### config.mk
export PLATFORM = asap7
export DESIGN_NAME = avst_word_sink
export DESIGN_NICKNAME = d
export VERILOG_FILES = /design/src/rtl/avst_word_sink.sv
export SDC_FILE = /design/constraint.sdc
export NUM_CORES = 1
export LEC_CHECK = 0
export BUFFER_PORTS_ARGS = -buffer_cell BUFx2_ASAP7_75t_R
export CAP_MARGIN = 15
export CORE_MARGIN = 2.5
export CORE_UTILIZATION = 55
export CORNER = BC
export CTS_BUF_LIST = BUFx8_ASAP7_75t_R
export DETAILED_ROUTE_END_ITERATION = 7
export PLACE_DENSITY_LB_ADDON = 0.15
export SLEW_MARGIN = 15
export SYNTH_ARGS = -nofsm -noshare
export SYNTH_HDL_FRONTEND = slang
export SYNTH_SLANG_ARGS = --single-unit
### constraint.sdc
# times in ps, capacitances in fF
create_clock -name clk -period 290 [get_ports clk]
set_input_delay 14.5 -clock clk [delete_from_list [all_inputs] [get_ports clk]]
set_output_delay 14.5 -clock clk [all_outputs]
set_load 5 [all_outputs]
### src/rtl/avst_word_sink.sv
// Avalon-ST byte sink that packs 4-byte packets into MSB-first 32-bit words.
// Define AVST_WORD_SINK_LEN_CHECK_EN to reject packets whose length is not 4 bytes.
module avst_word_sink #(
    parameter int CNT_W = 16
) (
    input  logic             clk,
    input  logic             reset,
    input  logic [7:0]       data_in,
    input  logic             end_in,
    input  logic             valid_in,
    output logic             ready_in,
    output logic [31:0]      word_out,
    output logic             word_valid,
    input  logic             word_ready,
    output logic             len_err,
    output logic [CNT_W-1:0] pkt_count
);

    // state   | meaning
    // COLLECT | shifting accepted bytes into acc
    // HOLD    | word_out presented, waiting for downstream handshake
    // DRAIN   | oversize packet, discarding bytes until end_in
    typedef enum logic [1:0] {
        COLLECT = 2'd0,
        HOLD    = 2'd1,
        DRAIN   = 2'd2
    } state_t;

    state_t      state, state_nx;
    logic [23:0] acc, acc_nx;
    logic [2:0]  byte_cnt, cnt_nx;
    logic [2:0]  byte_total;
    logic [31:0] word_nx;
    logic        wvalid_nx;
    logic        err_nx;
    logic        pkt_inc;
    logic        accept;

    assign accept     = valid_in && ready_in;
    assign byte_total = (byte_cnt == 3'd7) ? 3'd7 : byte_cnt + 3'd1;

    always_comb begin
        state_nx  = state;
        acc_nx    = acc;
        cnt_nx    = byte_cnt;
        word_nx   = word_out;
        wvalid_nx = word_valid;
        err_nx    = 1'b0;
        pkt_inc   = 1'b0;
        case (state)
            COLLECT: begin
                if (accept) begin
                    if (end_in) begin
                        acc_nx = '0;
                        cnt_nx = '0;
`ifdef AVST_WORD_SINK_LEN_CHECK_EN
                        if (byte_total == 3'd4) begin
                            word_nx   = {acc, data_in};
                            wvalid_nx = 1'b1;
                            state_nx  = HOLD;
                        end else begin
                            err_nx = 1'b1;
                        end
`else
                        // Short packets come out zero-extended, long ones keep the last 4 bytes.
                        word_nx   = {acc, data_in};
                        wvalid_nx = 1'b1;
                        state_nx  = HOLD;
`endif
                    end else begin
`ifdef AVST_WORD_SINK_LEN_CHECK_EN
                        if (byte_total == 3'd5) begin
                            err_nx   = 1'b1;
                            acc_nx   = '0;
                            cnt_nx   = '0;
                            state_nx = DRAIN;
                        end else begin
                            acc_nx = {acc[15:0], data_in};
                            cnt_nx = byte_total;
                        end
`else
                        acc_nx = {acc[15:0], data_in};
                        cnt_nx = byte_total;
`endif
                    end
                end
            end
            HOLD: begin
                if (word_ready) begin
                    wvalid_nx = 1'b0;
                    pkt_inc   = 1'b1;
                    state_nx  = COLLECT;
                end
            end
            DRAIN: begin
                if (accept && end_in) begin
                    state_nx = COLLECT;
                end
            end
            default: begin
                state_nx = COLLECT;
            end
        endcase
    end

    // ready_in is registered from the next state so it never sees word_ready combinationally.
    always_ff @(posedge clk or posedge reset) begin
        if (reset) begin
            state      <= COLLECT;
            acc        <= '0;
            byte_cnt   <= '0;
            ready_in   <= 1'b1;
            word_out   <= '0;
            word_valid <= 1'b0;
            len_err    <= 1'b0;
            pkt_count  <= '0;
        end else begin
            state      <= state_nx;
            acc        <= acc_nx;
            byte_cnt   <= cnt_nx;
            ready_in   <= (state_nx != HOLD);
            word_out   <= word_nx;
            word_valid <= wvalid_nx;
            len_err    <= err_nx;
            if (pkt_inc) begin
                pkt_count <= pkt_count + 1'b1;
            end
        end
    end

endmodule

# --- Word-level counts from Yosys, hierarchy flattened ---
# Cells that the tools add are included.
op_classes:
  addsub: 1
  n_eq_ne: 6
  muxes: 12
  reduce_logical: 7
ops:
  columns: ["cell", "count"]
  rows:
  - ["24-bit 2-to-1 mux", 1]
  - ["16-bit by 1-bit adder with 16-bit output (second input constant)", 1]
  - ["2-bit 2-to-1 mux", 4]
  - ["2-bit != test (second input constant)", 3]
  - ["2-bit one-hot mux with 3 select lines", 1]
  - ["1-bit 2-to-1 mux", 5]
  - ["4-bit AND reduction", 1]
  - ["3-bit AND reduction", 1]
  - ["2-bit by 1-bit equality test with 1-bit output (second input constant)", 1]
  - ["2-bit equality test (second input constant)", 1]
  - ["1-bit logical AND", 2]
  - ["2-bit zero test", 1]
  - ["2-bit by 1-bit != test with 1-bit output (second input constant)", 1]
  - ["1-bit one-hot mux with 2 select lines", 1]
  - ["2-bit AND reduction", 1]
  - ["2-bit nonzero test", 1]
word_totals:
  register_bits: 76
  wordCells: 32

# --- Longest topological paths before layout ---
# Gate-level depths: netlist of the first run.
logic_depth:
  depth_word: 5
  ltp_mapped: 7
  ltp_nobuf: 4

# --- Least setup slack after synthesis of the first run ---
# No wires, ideal clock.
synth_timing:
  kind: "flip-flop to flip-flop"
  startpoint: "reg ready_in"
  endpoint: "reg word_out[10]"
  arrival_time_ps: 176.1
  path_slack_ps: 99.2
  path_stages_with_launch: 6
  period_less_slack_ps: 190.8
  path_cell_list: "DFFASRHQNx1 INVx1 AND5x1 BUFx2 BUFx3 OA21x2"
synth_between:
  elab_chain_len: 2
synth_lines:
  columns: ["item", "line_no", "rtl"]
  rows:
  - ["start, declared", "11", "output logic ready_in,"]
  - ["start signal, assigned", "121", "ready_in <= (state_nx != HOLD);"]
  - ["1-bit logical AND", "39", "assign accept = valid_in && ready_in;"]
  - ["3-bit AND reduction (no line)", null, null]
  - ["end signal, assigned", "122", "word_out <= word_nx;"]
  - ["end, declared", "12", "output logic [31:0] word_out,"]
# Every way passes these cells.
# A chain may end at the register's enable or synchronous reset.

# --- Final worst setup path of the first run ---
layout_timing:
  startpoint: "reg state[0]"
  endpoint: "reg word_out[3]"
layout_between:
  elab_chain_len: 2
layout_lines:
  columns: ["item", "line_no", "rtl"]
  rows:
  - ["start, declared", "29", "state_t state, state_nx;"]
  - ["start signal, assigned", "118", "state <= state_nx;"]
  - ["2-bit zero test", "50", "case (state)"]
  - ["3-bit AND reduction (no line)", null, null]
# Every way passes these cells.

==> results.md, run 1 <==
- Number of instances on the worst hold path: 3
- Cells after DPL: slightly above 500
- Total of flip-flops plus latches after synthesis: between 70 and 80
- Final count of negative-setup-slack endpoints: 0
- Worst hold margin: between 2 and 2.5 ps
- M4 layer wire length in the routed design: 104 um
- Final non-filler cell total: approximately 540
- Horizontal die dimension: around 14 um
- Power density over cell area: 24840 nW/um^2
- Hold Buf Count CTS: 10
- Area contributors post-synth: DFFASRHQNx1_ASAP7_75t_R, OA21x2_ASAP7_75t_R, NAND2x1_ASAP7_75t_R
- Post-detailed-route DRC marker count: 0
- Number of port buffers: 62
- Mapped Cells: between 300 and 400
- Starting DRC count in detailed routing: approximately 150
- Final setup margin: 89.03 ps
- Min Clock Period, post-route: between 200 and 250 ps
- Sink Count: 76
- Leakage power: between 20 and 30 nW
- Type of the worst setup path: register to register
- Required time at the endpoint of the critical path: 316 ps
- Standard-cell row count: 34
- Fraction of the yosys area taken by sequential cells: 0.5829
- Beginning of the worst register-to-register path: state[0]$_DFF_PP0_
- Hold worst-path end: word_out[2]$_DFFE_PP0P_
- Crit path launch: state[0]$_DFF_PP0_
- Setup slack of the most critical reg-to-reg path: approximately 89 ps
- Share of the cycle needed by the critical path after routing: 0.6930
- Number of slew-limit violations in the final report: 0
- Vias after detailed routing: 3143
- Cell accounting for the most synthesized area: DFFASRHQNx1_ASAP7_75t_R
- DR WL/cell: 1.653 um
- Data arrival time at the worst-slack endpoint: approximately 230 ps
- Cell Area, Synth: 49.43 um^2
- Relative slew margins: 0.6027
- Number of gates resized after cts: 0
- Placeable core region: about 86 um^2
- Unrepaired setup endpoints after global routing: false
- Number of cells traversed by the worst register-to-register path: 4
- Max Clock Freq: 4976 MHz
- Synthesis warning total: 1
- DP Wirelength: roughly 670 um
- Type of destination of the critical path: register
- Post-layout utilization of the core: 0.7118
- Post-Route Skew: about 2.5 ps
- Maximum number of buffers from clock root to sink: 2
- Worst IR drop on VDD: 6.497 mV
- I/O pins: 64
- Mapped Avg Cell Area: ~0.16 um^2
- Max-capacitance violation count: 0
- Critical hold path startpoint: data_in[2]
- CTS buffer count: 9
- Run status: finished, final reports clean
- Share of synthesized flip-flops with an asynchronous set or reset: 1.000
- Sum Neg Setup Slack: 0 ps
- Final-report hold violation count: 0
- Post-layout total power: roughly 1.5 mW
- Post-Route WL: between 800 and 900 um
- Latest clock arrival within the worst-skew pair: ~40 ps
- Remaining antenna violation count: 0
- H-tree levels: 3
- Number of detailed-route iterations in the first pass: 4
- Worst hold path class: input port to register
- Most used DFF post-synth: DFFASRHQNx1_ASAP7_75t_R
- Area delta synth->final: 24.22%
- Library cell with the highest instance count after synthesis: DFFASRHQNx1_ASAP7_75t_R
- Ratio of cells with drive above 1 in the final layout: 0.3100
- Length of routed M3 wiring: roughly 440 um
- Placed cell areas: 58.39 um^2
- Critical R2R Capture: word_out[3]$_DFFE_PP0P_
- Clock transition at the registers of the reported paths: between 10 and 15 ps
- Floorplan die area: 209.6 um^2
- GRT Util Overall: 0.05298
- Fin nets: 479
- Cell at the root of the clock tree: BUFx8_ASAP7_75t_R
- Largest fanout on the critical path: 18
- Number of buffers inserted by post-CTS setup repair: 0
- Die height: roughly 14 um
- Post-Place Setup Slack: approximately 93 ps
- Via count of the first global-routing pass: 2936
- Non-Filler Cell Area, Final: about 61 um^2
- Clock tree from TritonCTS: done
- Top cells by count, synth: DFFASRHQNx1_ASAP7_75t_R, INVx1_ASAP7_75t_R, OA21x2_ASAP7_75t_R, NAND2x1_ASAP7_75t_R, OR3x1_ASAP7_75t_R
- Cell variety after synth: 23
- Via density per instance: 5.831
- Largest net degree at the start of global routing: between 40 and 50
- Starting Density: 0.5730
- Transition time at the pin with the least slew margin: ~130 ps
- Sort of element at the start of the critical path: register
- DRT M2 WL: approximately 310 um
- Highest metal used: M5
- Share of the synthesized area in the top cell type: 0.5829
- Global-route wire length before repair: 1.458 mm
- Antenna cells: 0
- Total grt overflow: 0
- Final Wtd Congestion: roughly 0.53
==> where the power goes <==
| part | switching [mW] | total [mW] | internal, mW |
|---|---|---|---|
| registers | 0.0990 | 0.640 | 0.541 |
| logic | 0.333 | 0.578 | 0.245 |
| clock network | 0.143 | 0.306 | 0.164 |
==> flip-flops by register name, indices dropped and copies added (netlist names) <==
name / count
acc: 24
pkt_count: 16
word_out: 32
state: 2
word_valid: 1
ready_in: 1
==> final cells by class <==
type,instances,area (um^2)
Clock inverter,6,0.3791
Timing Repair Buffer,77,5.715
Multi-Input combinational cell,160,16.52
Sequential cell,76,28.81
Fill cell,469,24.86
Tie cell,77,3.368
Clock buffer,10,1.750
Inverter,65,2.872
Tap cell,68,1.983
==> placed cells by master (no fill, tap or decap), drive strengths merged <==
cell,instances
AND2,1
AND3,3
AND4,1
AND5,1
AO21,8
AOI21,1
BUF,87
DFFASRHQN,76
INV,71
NAND2,34
NOR2,5
NOR3,1
OA21,41
OAI21,18
OR3,22
OR4,7
OR5,3
TIEHI,76
TIELO,1
XNOR2,14
==> worst max-delay path by stage <==
stage                                   end  slack, ps  cells past startpoint
floorplan                ready_in$_DFF_PP1_         76                      1
global placement    word_out[0]$_DFFE_PP0P_         97                      5
detailed placement  word_out[2]$_DFFE_PP0P_         93                      4
CTS                 word_out[2]$_DFFE_PP0P_         90                      4
global route        word_out[4]$_DFFE_PP0P_         82                      4
finish              word_out[3]$_DFFE_PP0P_         89                      4
==> kinds of logic (layout without fill, tap and decap cells) <==
kind of cell / Yosys count / count (layout) / synth area share
simple gates: 78 / 78 / 0.1442
compound gates: 68 / 68 / 0.1437
xor+xnor: 14 / 14 / 0.04631
other cells: 2 / 77 / 0.001770
buf+inv: 80 / 158 / 0.08112
flops: 76 / 76 / 0.5829
==> worst max-delay path: stages (launching register included) <==
cell and delay, ps:
DFFASRHQNx1_ASAP7_75t_R 59, NAND2x1_ASAP7_75t_R 12, OR4x1_ASAP7_75t_R 70, NAND2x1_ASAP7_75t_R 21, OA21x2_ASAP7_75t_R 18
==> layer usage <==
| metal | vias up | track usage |
|---|---|---|
| M3 | 173 | 0.1034 |
| M7 | - | 0 |
| M1 | 1212 | - |
| M5 | 0 | 0.01886 |
| M2 | 1715 | 0.1052 |
| M4 | 43 | 0.03273 |
| M6 | 0 | 0 |
Note: power is estimated with default switching activity, not from simulation.
==> run 2, diff against run 1 <==
clock period = 190 ps   (was 290 ps; I/O delays follow)
==> run 2 against run 1 <==
Worst hold slack lost 1.1 ps. Die area unchanged. Flip-flop and latch count unchanged. Clock skew shrank 0.18 ps. Highest routed layer unchanged. Register-to-register slack worse by 84 ps.
==> results.md, run 2 (synthesis gave the netlist of run 1 again) <==
- Ratio of cells with drive above 1 in the final layout: 0.3429 (+0.03288)
- Latest clock arrival within the worst-skew pair: 40 ps (about the same)
- Antenna cells: 0 (unchanged)
- Most frequent cells in the layout: BUFx2_ASAP7_75t_R, DFFASRHQNx1_ASAP7_75t_R, TIEHIx1_ASAP7_75t_R
- Sort of element at the start of the critical path: register
- Largest fanout on the critical path: 5 (-13)
- Number of detailed-route iterations in the first pass: 4 (unchanged)
- Clock transition at the registers of the reported paths: 12 ps (about the same)
- Area taken by multi-input logic gates: 16.52 um^2 (unchanged)
- Relative contribution of the clock network to total power: 0.195 (-0.006)
- Relative slew margins: 0.6563 (+0.05366)
- Critical path endpoint: pkt_count[14]$_DFFE_PP0P_
- Vias after detailed routing: 3274 (+4.2%)
- H-tree levels: 3 (unchanged)
- CP delay by family, top: simple AND/OR/NAND/NOR gates
- CTS buffer count: 9 (unchanged)
- Transition time at the pin with the least slew margin: 110.0 ps (-17.17 ps)
- Horizontal die dimension: 14.48 um (unchanged)
- Regs by FF count: word_out (32), acc (24), pkt_count (16)
- Unrepaired setup endpoints after global routing: false
- Starting DRC count in detailed routing: 116 (-24%)
- Critical R2R Capture: pkt_count[14]$_DFFE_PP0P_
- Most common cell after layout, fill and taps aside: BUFx2_ASAP7_75t_R
- Series of cell instances along the critical path: OR4x1, OR5x1, OR5x1, XNOR2x1
- Post-Route WL: 907 um (+1.8%)
- DRT M2 WL: 311 um (+1.3%)
- Combinational fraction of design power: 0.399 (+0.020)
- Final count of negative-setup-slack endpoints: 0 (unchanged)
- Fin nets: 499 (+4.2%)
- Critical path's most frequent cell: OR5x1_ASAP7_75t_R
- Final Wtd Congestion: 0.5516 (+3.8%)
- Required time at the endpoint of the critical path: 216 ps (-100 ps)
- Crit path launch: pkt_count[3]$_DFFE_PP0P_
- Share of power burned in registers: 0.406 (-0.014)
- Number of slew-limit violations in the final report: 0 (unchanged)
- Remaining antenna violation count: 0 (unchanged)
- Sum Neg Setup Slack: 0 ps (unchanged)
- Leakage power: 28.77 nW (+5.5%)
- Share of the cycle needed by the critical path after routing: 0.9739 (+0.2809)
- Starting Density: 0.5730 (unchanged)
- Run status: finished, final reports clean
- Min Clock Period, post-route: 185.0 ps (-15.93 ps)
- Sink Count: 76 (unchanged)
- Post-detailed-route DRC marker count: 0 (unchanged)
- Die height: 14.48 um (unchanged)
- Logic depth of the worst path, buffers included: 4 (unchanged)
- Maximum number of buffers from clock root to sink: 2 (unchanged)
- Number of port buffers: 62 (unchanged)
- Max reg flops: 32 (unchanged)
- Total grt overflow: 0 (unchanged)
- Net Switching: 0.8849 mW (+54%)
- Worst IR drop on VDD: 10.46 mV (+61%)
- Power density over cell area: 37540 nW/um^2 (+51%)
- Post-Route Skew: 2.294 ps (-0.1762 ps)
- Number of filler instances in the final layout: 420 (-10%)
- Setup slack of the most critical reg-to-reg path: 5 ps (-84 ps)
- Via count of the first global-routing pass: 3024 (+3.0%)
- Largest net degree at the start of global routing: 35 (-29%)
- Number of gates resized after cts: 0 (unchanged)
- Beginning of the worst register-to-register path: pkt_count[3]$_DFFE_PP0P_
- Floorplan die area: 209.6 um^2 (unchanged)
- Clock tree from TritonCTS: done
- I/O pins: 64 (unchanged)
- Bufs and invs on worst path: 0 (unchanged)
- Via density per instance: 5.867 (+0.62%)
- GRT Util Overall: 0.05377 (+0.0007928)
- M4 layer wire length in the routed design: 118 um (+13%)
- Internal power contribution: 1.483 mW (+56%)
- Global-route wire length before repair: 1.488 mm (+2.1%)
- Max-capacitance violation count: 0 (unchanged)
- Cell with the largest stage delay on the worst path: OR5x1_ASAP7_75t_R
- Type of destination of the critical path: register
- Number of cells traversed by the worst register-to-register path: 4 (unchanged)
- Data arrival time at the worst-slack endpoint: 211 ps (-16 ps)
- Most flops, register: word_out
- Reg area: 28.81 um^2 (unchanged)
- Post-layout utilization of the core: 0.7312 (+0.01944)
- Placeable core region: 86.26 um^2 (unchanged)
- DP Wirelength: 677.7 um (+1.1%)
- Length of routed M3 wiring: 448 um (+2.3%)
- Cell at the root of the clock tree: BUFx8_ASAP7_75t_R
- Switching share of power: 0.3737 (-0.003165)
- Standard-cell row count: 34 (unchanged)
- Max Clock Freq: 5404 MHz (+8.6%)
- DR WL/cell: 1.625 um (-1.7%)
- Worst hold path class: input port to async pin
- Final-report hold violation count: 0 (unchanged)
- Highest cell delay on the worst timing path: 45 ps (-26 ps)
- Area delta synth->final: 27.61%
- Type of the worst setup path: register to register
## run 2: cell count changes in the layout (fill, tap and decap cells not counted), sizes merged
| cell | delta |
|---|---|
| INV | -1 |
| BUF | +20 |
## run 2: layout make-up
cell class,instances,area share
flip-flops and latches,76,0.4568
multi-input cells,160,0.2619
repair buffers,97,0.1177
tie cells,77,0.05340
inverters,65,0.04577
well taps,68,0.03144
clock buffers,10,0.02774
clock inverters,5,0.005317
## run 2: how the worst min path moves through the flow
stage               startpoint                        to  slack [ps]  cells after the start
floorplan           word_ready        state[0]$_DFF_PP0_           6                      1
global placement    word_ready        state[0]$_DFF_PP0_          22                      2
detailed placement  word_ready        state[0]$_DFF_PP0_          22                      2
CTS                 word_ready        state[0]$_DFF_PP0_           2                      4
global route        word_ready        state[0]$_DFF_PP0_           3                      4
finish                   reset  pkt_count[6]$_DFFE_PP0P_           1                      3
## run 2: worst reg2reg max path, stage by stage, from the launching register on
cell and delay [ps]:
DFFASRHQNx1_ASAP7_75t_R 43, OR4x1_ASAP7_75t_R 33, OR5x1_ASAP7_75t_R 45, OR5x1_ASAP7_75t_R 40, XNOR2x1_ASAP7_75t_R 10
## run 2: power groups by stage
stage | Sequential (mW) | Clock [mW] | Combinational [mW]
after floorplan | 0.970 | 0 | 0.684
after global placement | 0.969 | 0 | 0.939
after detailed placement | 0.972 | 0 | 0.948
after CTS | 0.961 | 0.465 | 0.959
after global routing | 0.971 | 0.482 | 0.994
final | 0.961 | 0.461 | 0.946
## run 2: what timing repair did
| item | CTS | global route |
|---|---|---|
| hold buffers | 19 | 0 |
| hold endpoints to repair | 47 | 0 |
| setup buffers | 0 | 1 |
| endpoints found under the setup margin | 0 | 1 |
## run 2: metrics by stage
stage	power [mW]	cell area (um^2)	instances	setup slack [ps]	hold WS, ps
floorplan	1.654	52.74	393	2.799	6.036
global placement	1.909	59.52	523	9.110	21.85
detailed placement	1.920	59.52	523	6.502	21.77
CTS	2.385	62.99	557	4.349	1.918
global route	2.447	63.07	558	1.316	2.775
finish	2.368	63.07	558	4.966	1.085
## run 2: routing by layer
| metal | vias to the layer above | global-route usage | share of wire |
|---|---|---|---|
| M4 | 42 | 0.03348 | 0.13 |
| M5 | 0 | 0.01543 | 0.032 |
| M3 | 196 | 0.1061 | 0.49 |
| M6 | 0 | 0 | 0 |
| M1 | 1251 | - | - |
| M2 | 1785 | 0.1085 | 0.34 |
| M7 | - | 0 | 0 |
==> run 3, diff against run 2 <==
SETUP_SLACK_MARGIN = 50.0   (was unset)
==> run 3 against run 2 <==
Die area did not move. Sequential share of layout area fell by 4.5 points. Critical path depth did not move. Sequential power rose by 2%. Critical endpoint unchanged. Largest cell class unchanged. Total power rose by 8.8%. Largest power group is now combinational cells. Global-route usage rose by 0.88 points. Cell count rose by 7.3%. Flip-flop and latch count did not move. Combinational power rose by 22%. Core utilization rose by 8.0 points.
==> results.md, run 3 (synthesis gave the netlist of run 1 again) <==
- Run status: finished, final reports clean
- Max Clock Freq: 5529 MHz (+2.3%)
- I/O pins: 64 (unchanged)
- Relative contribution of the clock network to total power: 0.174 (-0.021)
- Type of the worst setup path: register to register
- Transition time at the pin with the least slew margin: 68.91 ps (-41.07 ps)
- Latest clock arrival within the worst-skew pair: 40 ps (about the same)
- Die height: 14.48 um (unchanged)
- CP delay by family, top: simple AND/OR/NAND/NOR gates
- Post-Route WL: 1.076 mm (+19%)
- Number of instances on the worst hold path: 4
- Most frequent cells in the layout: DFFASRHQNx1_ASAP7_75t_R, TIEHIx1_ASAP7_75t_R, BUFx2_ASAP7_75t_R
- Total grt overflow: 0 (unchanged)
- Antenna cells: 0 (unchanged)
- Cell at the root of the clock tree: BUFx8_ASAP7_75t_R
- Via count of the first global-routing pass: 3385 (+12%)
- Number of port buffers: 62 (unchanged)
- Highest cell delay on the worst timing path: 44 ps (about the same)
- Post-detailed-route DRC marker count: 0 (unchanged)
- Vias after detailed routing: 3614 (+10%)
- Sink Count: 76 (unchanged)
- Most flops, register: word_out
- Switching share of power: 0.3785 (+0.004710)
- Area delta synth->final: 41.62%
- Floorplan die area: 209.6 um^2 (unchanged)
- Required time at the endpoint of the critical path: 216 ps (about the same)
- Starting Density: 0.5730 (unchanged)
- Ratio of cells with drive above 1 in the final layout: 0.4557 (+0.1129)
- Cell with the largest stage delay on the worst path: DFFASRHQNx1_ASAP7_75t_R
- Type of destination of the critical path: register
- Horizontal die dimension: 14.48 um (unchanged)
- Logic depth of the worst path, buffers included: 4 (unchanged)
- Critical path's most frequent cell: OR5x1_ASAP7_75t_R
- Worst hold path class: input port to register
- Via density per instance: 6.033 (+2.8%)
- Data arrival time at the worst-slack endpoint: 207 ps (-4 ps)
- Largest net degree at the start of global routing: 48 (+37%)
- Net Switching: 0.9751 mW (+10%)
- Clock transition at the registers of the reported paths: 12 ps (about the same)
- Number of slew-limit violations in the final report: 0 (unchanged)
- Max reg flops: 32 (unchanged)
- DP Wirelength: 704.3 um (+3.9%)
- Maximum number of buffers from clock root to sink: 2 (unchanged)
- Leakage power: 37.15 nW (+29%)
- Clock tree from TritonCTS: done
- Final Wtd Congestion: 0.5496 (-0.36%)
- DR WL/cell: 1.796 um (+11%)
- Global-route wire length before repair: 1.705 mm (+15%)
- Bufs and invs on worst path: 0 (unchanged)
- Starting DRC count in detailed routing: 117 (+0.86%)
- Final-report hold violation count: 0 (unchanged)
- Combinational fraction of design power: 0.446 (+0.047)
- Relative slew margins: 0.7847 (+0.1283)
- Worst IR drop on VDD: 9.319 mV (-11%)
- Unrepaired setup endpoints after global routing: true
- Number of detailed-route iterations in the first pass: 4 (unchanged)
- Regs by FF count: word_out (32), acc (24), pkt_count (16)
- Max-capacitance violation count: 0 (unchanged)
- Standard-cell row count: 34 (unchanged)
- Share of power burned in registers: 0.380 (-0.026)
- Sort of element at the start of the critical path: register
- CTS buffer count: 9 (unchanged)
- Placed cell areas: 59.97 um^2 (+0.76%)
- Share of the cycle needed by the critical path after routing: 0.9519 (-0.02199)
- Power density over cell area: 36810 nW/um^2 (-1.9%)
- Post-Route Skew: 2.388 ps (+0.09405 ps)
- Largest fanout on the critical path: 5 (unchanged)
- Series of cell instances along the critical path: OR4x1, OR5x1, OR5x1, XNOR2x1
- Placeable core region: 86.26 um^2 (unchanged)
- Sum Neg Setup Slack: 0 ps (unchanged)
- Fin nets: 540 (+8.2%)
- Number of cells traversed by the worst register-to-register path: 4 (unchanged)
- Remaining antenna violation count: 0 (unchanged)
- Non-Filler Cell Area, Final: 70.00 um^2 (+11%)
- GRT Util Overall: 0.06257 (+0.008801)
- Min Clock Period, post-route: 180.9 ps (-4.179 ps)
- Final count of negative-setup-slack endpoints: 0 (unchanged)
- Internal power contribution: 1.601 mW (+8.0%)
- H-tree levels: 3 (unchanged)
-- run 3: changes by cell type in the layout (fill, tap and decap cells not counted), moves of 4 or more --
cell | previous run | this run
BUFx2_ASAP7_75t_R | 81 | 76
NAND2x2_ASAP7_75t_R | 0 | 24
NAND2x1_ASAP7_75t_R | 34 | 10
BUFx6f_ASAP7_75t_R | 2 | 20
INVx1_ASAP7_75t_R | 62 | 57
INVx3_ASAP7_75t_R | 1 | 5
BUFx3_ASAP7_75t_R | 14 | 37
-- run 3: area by class of cell --
cell class / count / area, um^2
clock inverter: 6 / 0.3937
fill: 370 / 16.26
sequential: 76 / 28.81
tap: 68 / 1.983
inverter: 65 / 3.047
multi-input combinational: 163 / 18.75
clock buffer: 9 / 1.575
tie: 77 / 3.368
timing repair buffer: 135 / 12.07
-- run 3: power groups by stage --
stage	Combinational [mW]	Clock [mW]	Sequential (mW)
finish	1.15	0.447	0.979
global route	1.20	0.464	0.991
CTS	1.08	0.446	0.968
detailed placement	0.946	0	0.978
global placement	0.937	0	0.974
floorplan	0.704	0	0.971
-- run 3: path summary, 6_finish.rpt --
check	start	end	slack, ps
hold reg to reg	word_valid$_DFFE_PP0P_	word_valid$_DFFE_PP0P_	39
setup / recovery	pkt_count[3]$_DFFE_PP0P_	pkt_count[14]$_DFFE_PP0P_	9
max in group asynchronous	reset	word_out[24]$_DFFE_PP0P_	132
hold / removal	word_ready	state[0]$_DFF_PP0_	3
min in group asynchronous	reset	acc[6]$_DFFE_PP0P_	3
setup reg to reg	pkt_count[3]$_DFFE_PP0P_	pkt_count[14]$_DFFE_PP0P_	9
-- run 3: worst register-to-register path, stage delays in order (launching register included) --
cell                     delay (ps)
DFFASRHQNx1_ASAP7_75t_R          44
OR4x1_ASAP7_75t_R                34
OR5x1_ASAP7_75t_R                40
OR5x1_ASAP7_75t_R                39
XNOR2x1_ASAP7_75t_R              10
-- run 3: metrics by stage --
step / utilization / cells / total power, mW / hold slack (ps) / setup slack (ps)
floorplan: - / 393 / 1.675 / 6.036 / 7.078
global placement: 0.6952 / 521 / 1.911 / 19.17 / 12.96
detailed placement: 0.6952 / 521 / 1.924 / 19.46 / 7.951
CTS: 0.7897 / 591 / 2.493 / 1.779 / 6.562
global route: 0.8115 / 599 / 2.657 / 2.557 / 7.123
finish: 0.8115 / 599 / 2.576 / 2.961 / 9.145
-- run 3: metal layers --
metal	routed length, um	share of wire	GRT usage
M2	336	0.31	0.1197
M3	572	0.53	0.1332
M4	135	0.13	0.03143
M5	32	0.030	0.02000
M6	0	0	0
M7	0	0	0
-- run 3: timing repair --
| item | CTS | global route |
|---|---|---|
| gates resized for setup | 41 | 32 |
| setup buffers | 27 | 8 |
| gates cloned | 8 | 0 |
| endpoints found under the setup margin | 76 | 82 |
| hold buffers | 20 | 0 |
| hold endpoints to repair | 30 | 0 |
| pin swaps | 18 | 11 |
